## src/rtl/reg_bank.sv

```systemverilog
// Multi-word register store with one synchronous write port, one combinational
// read port and a one-word-per-cycle bulk-clear sweep to INIT.
module reg_bank #(
  parameter int unsigned             WIDTH = 16,
  parameter int unsigned             DEPTH = 8,
  parameter logic [WIDTH-1:0]        INIT  = '0,
  localparam int unsigned            AW    = $clog2(DEPTH)
) (
  input  logic             clk,
  input  logic             rst_n,
  input  logic [WIDTH-1:0] in,
  input  logic             load,
  input  logic [AW-1:0]    address,
  input  logic             clear,
  output logic [WIDTH-1:0] out,
  output logic             busy
);

  typedef enum logic {IDLE, CLEAR} state_t;

  state_t            state, state_n;
  logic [AW-1:0]     ptr, ptr_n;
  logic              busy_n;
  logic              we;
  logic [AW-1:0]     waddr;
  logic [WIDTH-1:0]  wdata;
  logic [WIDTH-1:0]  mem [DEPTH];

  // State, sweep pointer and busy flag
  always_ff @(posedge clk or negedge rst_n) begin
    if (!rst_n) begin
      state <= IDLE;
      ptr   <= '0;
      busy  <= 1'b0;
    end else begin
      state <= state_n;
      ptr   <= ptr_n;
      busy  <= busy_n;
    end
  end

  // Next state and the single write port: user write in IDLE, INIT fill in CLEAR
  always_comb begin
    state_n = state;
    ptr_n   = ptr;
    busy_n  = busy;
    we      = 1'b0;
    waddr   = address;
    wdata   = in;
    case (state)
      IDLE: begin
        we = load;
        if (clear) begin
          state_n = CLEAR;
          ptr_n   = '0;
          busy_n  = 1'b1;
        end
      end
      CLEAR: begin
        we    = 1'b1;
        waddr = ptr;
        wdata = INIT;
        ptr_n = ptr + AW'(1);
        if (ptr == AW'(DEPTH - 1)) begin
          state_n = IDLE;
          busy_n  = 1'b0;
        end
      end
      default: begin
        state_n = IDLE;
        busy_n  = 1'b0;
      end
    endcase
  end

  // Storage cells; reset forces zero rather than INIT
  always_ff @(posedge clk or negedge rst_n) begin
    if (!rst_n) begin
      for (int i = 0; i < int'(DEPTH); i++) mem[i] <= '0;
    end else if (we) begin
      mem[waddr] <= wdata;
    end
  end

  assign out = mem[address];

endmodule

```

## config.mk

```make
export PLATFORM = asap7
export DESIGN_NAME = reg_bank
export DESIGN_NICKNAME = d
export VERILOG_FILES = /design/src/rtl/reg_bank.sv
export SDC_FILE = /design/constraint.sdc
export NUM_CORES = 1
export LEC_CHECK = 0
export ABC_AREA = 1
export BUFFER_PORTS_ARGS = -buffer_cell BUFx4_ASAP7_75t_R
export CORE_UTILIZATION = 41
export CORNER = BC
export CTS_BUF_LIST = BUFx16f_ASAP7_75t_R
export DETAILED_ROUTE_END_ITERATION = 16
export PLACE_DENSITY = 0.57
export RECOVER_POWER = 100
export SLEW_MARGIN = 20
export SYNTH_ARGS = -nofsm -noshare
export SYNTH_HDL_FRONTEND = slang
export SYNTH_SLANG_ARGS = --single-unit
export TNS_END_PERCENT = 10
```

## constraint.sdc

```tcl
# times in ps, capacitances in fF
create_clock -name clk -period 283 [get_ports clk]
set_clock_uncertainty 15 [all_clocks]
set_input_delay 70.75 -clock clk [delete_from_list [all_inputs] [get_ports clk]]
set_output_delay 70.75 -clock clk [all_outputs]
set_load 5 [all_outputs]
```

==> results.py, run 1 <==
metrics = {
    "sta": {
        "setup_viol": 0,
        "finalCritPeriodShare": 0.992,
        "grt_setup_unrepaired": "true",
        "final_hold_viol_count": 0,
        "max_freq_mhz": 3560,
        "fin_crit_ps": 281,
        "slew_headroom": 0.300,
        "slew_viol_final": 0,
        "worst-slew-pin-transition_ps": 224,
    },
    "layout": {
        "drive_above_1_share": 0.176,
        "seq_area_um2": 50.4,
        "multiInputGateArea_um2": 74.5,
        "final_util": 0.472,
        "final_nets": 1210,
        "fillers": 1789,
        "syn_to_final_growth_pct": 13.6,
        "layoutNonFillerInstCount": 1336,
        "final_common_cell": "NAND2x1",
        "final_cell_mix": "NAND2x1 (173), OAI21x1 (162), INVx1 (135)",
        "diodes": 0,
    },
    "critical_path": {
        "endpoint_kind": "primary output",
        "crit_arrival_ps": 195,
        "ff2ff_path_depth": 8,
        "critPathKind": "primary input to primary output",
        "required_ps": 197,
        "cp_max_fo": 7,
        "worstSetupStartpointType": "primary input",
    },
    "power": {
        "ir_worst_vdd_v": 0.0136,
        "powerDensity_nw_per_um2": 27700,
        "p_leak_uw": 0.0821,
    },
    "detailed_routing": {
        "wl_m3_um": 1610,
        "drt-total-wl_um": 3190,
        "vias": 9170,
        "drc": 0,
        "dr.pass1.iters": 4,
        "drt-m2-wl_um": 1320,
        "routed-wl-m4_um": 218,
        "drt_iter0_drc": 162,
        "antenna_left": 0,
        "viasPerCell": 6.86,
        "wl_per_cell_um": 2.39,
    },
    "min_path": {
        "hold_depth": 3,
        "hold_path_class": "primary input to flip-flop",
    },
    "logic_synthesis": {
        "ys_ff_latch": 133,
        "synth-warning-count": 1,
        "syn_area_um2": 141,
        "ys_types": 25,
        "synth_cells": 1024,
        "ys_seq_area_frac": 0.358,
        "synth_area_per_cell_um2": 0.138,
    },
    "clock_network": {
        "cts_inserted_buffers": 17,
        "cts_max_level": 4,
        "cts_tree": "built",
        "path_clk_slew_ps": 9,
        "cts_buffer_depth": 2,
        "cts_sinks": 133,
        "clock_latency_ps": 47,
        "cts_hold_buf": 0,
        "cts-root-buf": "BUFx16f",
    },
    "global_routing": {
        "overflow": 0,
        "grt_max_degree": 56,
        "grt_use_total": 0.0930,
        "grt_pass1_wl_um": 4870,
        "grt_pass1_vias": 8321,
    },
    "floorplanning": {
        "num_rows": 68,
        "dieArea_um2": 422,
        "io_pins": 40,
        "core_area_um2": 339,
        "die-height_um": 20.5,
        "start_util": 0.415,
        "dieWidth_um": 20.5,
    },
    "placed_design": {
        "io_buffers": 39,
        "dp_cells": 1297,
        "gp_congestion": 0.543,
        "hpwl_um": 2000,
    },
    "run": {
        "drv_cap": 0,
    },
    "run_status": {
        "status": "complete, no violations",
    },
}
-- critical path: stages --
cell     delay, ps
BUFx4           17
INVx4           11
BUFx12f         16
AO21x1          18
NOR2x1          11
OAI21x1         12
NAND2x2         11
BUFx4           22
-- state kept, by name, summed over array words and instances, names as in the netlist --
name / cells
busy: 1
state: 1
mem: 128
ptr: 3
-- report_power, final --
group          internal (µW)  leakage (µW)  total [µW]  switching, µW
logic                    697        0.0620        2470           1780
clock network            572       0.00631         937            365
registers                888        0.0138        1030            143
-- cell type report --
cell class                      instances  area share
Tap cell                              136      0.0248
Inverter                              137      0.0383
Clock buffer                           17      0.0341
Sequential cell                       133       0.315
Multi-Input combinational cell        660       0.465
Timing Repair Buffer                  105      0.0791
Tie cell                              133      0.0363
Clock inverter                         15     0.00701
-- Yosys cell counts --
master | instances | share of area
NAND2x1 | 178 | 0.11
OAI21x1 | 162 | 0.13
INVx1 | 135 | 0.042
DFFASRHQNx1 | 133 | 0.36
NAND3x1 | 128 | 0.15
NOR2x1 | 55 | 0.034
AND2x2 | 51 | 0.032
BUFx2 | 36 | 0.019
AO21x1 | 33 | 0.020
BUFx6f | 24 | 0.025
BUFx3 | 21 | 0.013
AND3x1 | 16 | 0.0099
AOI211x1 | 16 | 0.020
NAND2x2 | 9 | 0.0093
BUFx12f | 6 | 0.011
NOR2x2 | 5 | 0.0052
BUFx4f | 4 | 0.0033
AOI21x1 | 3 | 0.0025
INVx2 | 2 | 0.00083
OA21x2 | 2 | 0.0014
BUFx4 | 1 | 0.00072
BUFx5 | 1 | 0.00083
OR3x1 | 1 | 0.00062
OR4x1 | 1 | 0.00072
TIEHIx1 | 1 | 0.00031
-- cells by family (layout without fill, tap and decap cells) --
logic type / count (synthesis) / in the layout / share of synthesized area
flip-flops: 133 / 133 / 0.358
buffers and inverters: 230 / 274 / 0.115
AND/OR/NAND/NOR: 444 / 444 / 0.348
AO/OA/AOI/OAI: 216 / 216 / 0.178
other: 1 / 133 / 0.000311
-- through the flow --
stage               setup TNS, ps  cell area [µm²]  hold slack [ps]  setup slack, ps  total power (µW)
finish                          0              160             30.1             2.18              4440
global route                -5.79              160             26.9            -2.27              4590
CTS                             0              160             24.5            0.114              4500
detailed placement           -184              152             30.7            -14.0              3550
global placement             -178              152             30.5            -14.3              3550
floorplan                   -2.83              147             29.6           -0.318              3260
-- path summary, 6_finish.rpt --
check                      endpoint  slack, ps       start
max                          out[5]          2  address[0]
min                          ptr[0]         30       clear
max reg2reg                 mem[82]          9       state
min reg2reg                mem[100]         31    mem[100]
max in group asynchronous   mem[73]         83       rst_n
min in group asynchronous   mem[99]         40       rst_n
-- layer usage --
metal,share of wire,GRT usage,vias up
M1,-,-,3424
M6,0,0,0
M2,0.41,0.231,5365
M3,0.51,0.188,349
M5,0.010,0.0138,0
M4,0.068,0.0201,32
M7,0,0,-
-- timing repair --
item                       in CTS  in global routing
gates cloned                    6                  1
setup endpoints to repair      16                 16
pin swaps                       1                  0
setup buffers                   0                  0
gates resized for setup        33                 17
Power figures use the tool's default switching activity.
==> inputs of run 2 (changes only) <==
PLACE_DENSITY = default   (was 0.57)
==> run 2 against run 1 <==
  * Non-clock buffer count rose by 21
  * The run now ends with negative setup slack unresolved
  * Critical path depth did not move
  * Sequential cell count did not move
  * Clock power rose by 2%
  * Largest cell class unchanged
==> results.py, run 2 (synthesis gave the netlist of run 1 again) <==
metrics = {
    "sta": {
        "fin_crit_ps": 285,
        "slew_headroom": 0.439,
        "slew_viol_final": 0,
        "whs_ps": 16.8,
        "final_hold_viol_count": 0,
        "finalCritPeriodShare": 1.01,
        "worst-slew-pin-transition_ps": 179,
        "max_freq_mhz": 3510,
        "grt_setup_unrepaired": "true",
        "setup_viol": 1,
        "finalWorstSetupSlack_ps": -1.57,
    },
    "floorplanning": {
        "dieWidth_um": 20.5,
        "core_area_um2": 339,
        "dieArea_um2": 422,
        "io_pins": 40,
        "die-height_um": 20.5,
        "start_util": 0.415,
        "num_rows": 68,
    },
    "layout": {
        "drive_above_1_share": 0.190,
        "diodes": 0,
        "multiInputGateArea_um2": 74.4,
        "layoutNonFillerInstCount": 1357,
        "fillers": 1729,
        "final_util": 0.480,
        "largest_register_ffs": 128,
        "seq_area_um2": 50.4,
        "stdcell_area_um2": 163,
        "final_nets": 1231,
        "syn_to_final_growth_pct": 15.5,
        "top_regs": "mem (128), ptr (3)",
        "largest_register": "mem",
        "final_common_cell": "NAND2x1",
        "final_cell_mix": "NAND2x1 (174), OAI21x1 (162), INVx1 (134)",
    },
    "critical_path": {
        "required_ps": 197,
        "endpoint_kind": "primary output",
        "crit_arrival_ps": 199,
        "critPathKind": "primary input to primary output",
        "cp_max_fo": 8,
        "worstSetupStartpointType": "primary input",
    },
    "power": {
        "power_uw": 4500,
        "p_leak_uw": 0.0840,
        "powerDensity_nw_per_um2": 27700,
        "ir_worst_vdd_v": 0.00905,
    },
    "global_routing": {
        "grt_pass1_vias": 8591,
        "grt_use_total": 0.0925,
        "grt_pass1_wl_um": 4880,
        "grt_max_degree": 48,
        "overflow": 0,
    },
    "run_status": {
        "status": "finished, violations left",
        "violations": "negative setup slack",
    },
    "clock_network": {
        "cts-root-buf": "BUFx16f",
        "cts_sinks": 133,
        "clock_latency_ps": 52,
        "cts_max_level": 4,
        "cts_buffer_depth": 2,
        "path_clk_slew_ps": 10,
        "cts_inserted_buffers": 17,
        "cts_tree": "built",
        "cts_hold_buf": 0,
    },
    "detailed_routing": {
        "drt-total-wl_um": 3180,
        "vias": 9348,
        "drc": 0,
        "viasPerCell": 6.89,
        "dr.pass1.iters": 4,
        "antenna_left": 0,
        "drt_iter0_drc": 185,
        "wl_per_cell_um": 2.34,
    },
    "min_path": {
        "hold_path_class": "primary input to asynchronous set/reset pin",
    },
    "run": {
        "drv_cap": 0,
    },
    "placed_design": {
        "placed_cell_area_um2": 153,
        "io_buffers": 39,
        "hpwl_um": 2130,
        "dp_cells": 1310,
        "gp_congestion": 0.555,
    },
}
## run 2: changes by cell type in the layout (fill, tap and decap cells not counted), sizes merged
cell / change
INV: -1
BUF: +21
CKINVDC: +1
## run 2: final timing paths
| kind | start | end | slack [ps] | cells past startpoint |
|---|---|---|---|---|
| min in group clk | clear | ptr[0] | 25 | 3 |
| hold / removal | rst_n | mem[51] | 17 | 1 |
| hold reg to reg | mem[110] | mem[110] | 31 | 3 |
| setup / recovery | address[1] | out[7] | -2 | 8 |
| setup reg to reg | state | mem[2] | 11 | 7 |
| max in group asynchronous | rst_n | mem[94] | 124 | 2 |
## run 2: critical path: stages
cell	delay, ps
BUFx6f	13
BUFx12f	16
BUFx12f	19
AO21x1	16
NOR2x1	12
OAI21x1	8
NAND2x1	11
BUFx4	22
## run 2: per-layer routing
| metal | wire [µm] | share of wire | vias up | GRT usage |
|---|---|---|---|---|
| M1 | - | - | 3466 | - |
| M2 | 1310 | 0.41 | 5381 | 0.232 |
| M3 | 1570 | 0.49 | 467 | 0.184 |
| M4 | 258 | 0.081 | 34 | 0.0182 |
| M5 | 38 | 0.012 | 0 | 0.0167 |
| M6 | 0 | 0 | 0 | 0 |
| M7 | 0 | 0 | - | 0 |
## run 2: timing repair
action                     in CTS  in global routing
gates cloned                    7                  1
setup buffers                   1                  6
setup endpoints to repair      16                 16
pin swaps                       3                  6
resized for setup              31                 20
## run 2: power by group
group | switching, µW | internal, µW | total (µW)
Combinational | 1790 | 728 | 2520
Clock | 373 | 578 | 952
Sequential | 146 | 888 | 1030
## run 2: area by class of cell
| cell class | count | area share |
|---|---|---|
| timing repair buffer | 126 | 0.0923 |
| inverter | 137 | 0.0376 |
| clock inverter | 15 | 0.00906 |
| tie | 133 | 0.0358 |
| tap | 136 | 0.0244 |
| sequential | 133 | 0.310 |
| multi-input combinational | 660 | 0.457 |
| clock buffer | 17 | 0.0335 |
## run 2: stage by stage
| step | setup TNS, ps | setup slack [ps] |
|---|---|---|
| 2_1_floorplan | -2.83 | -0.318 |
| 3_3_place_gp | -151 | -12.1 |
| 3_5_place_dp | -158 | -12.8 |
| 4_1_cts | 0 | 1.68 |
| 5_1_grt | -0.778 | -0.778 |
| 6_report | -1.57 | -1.57 |
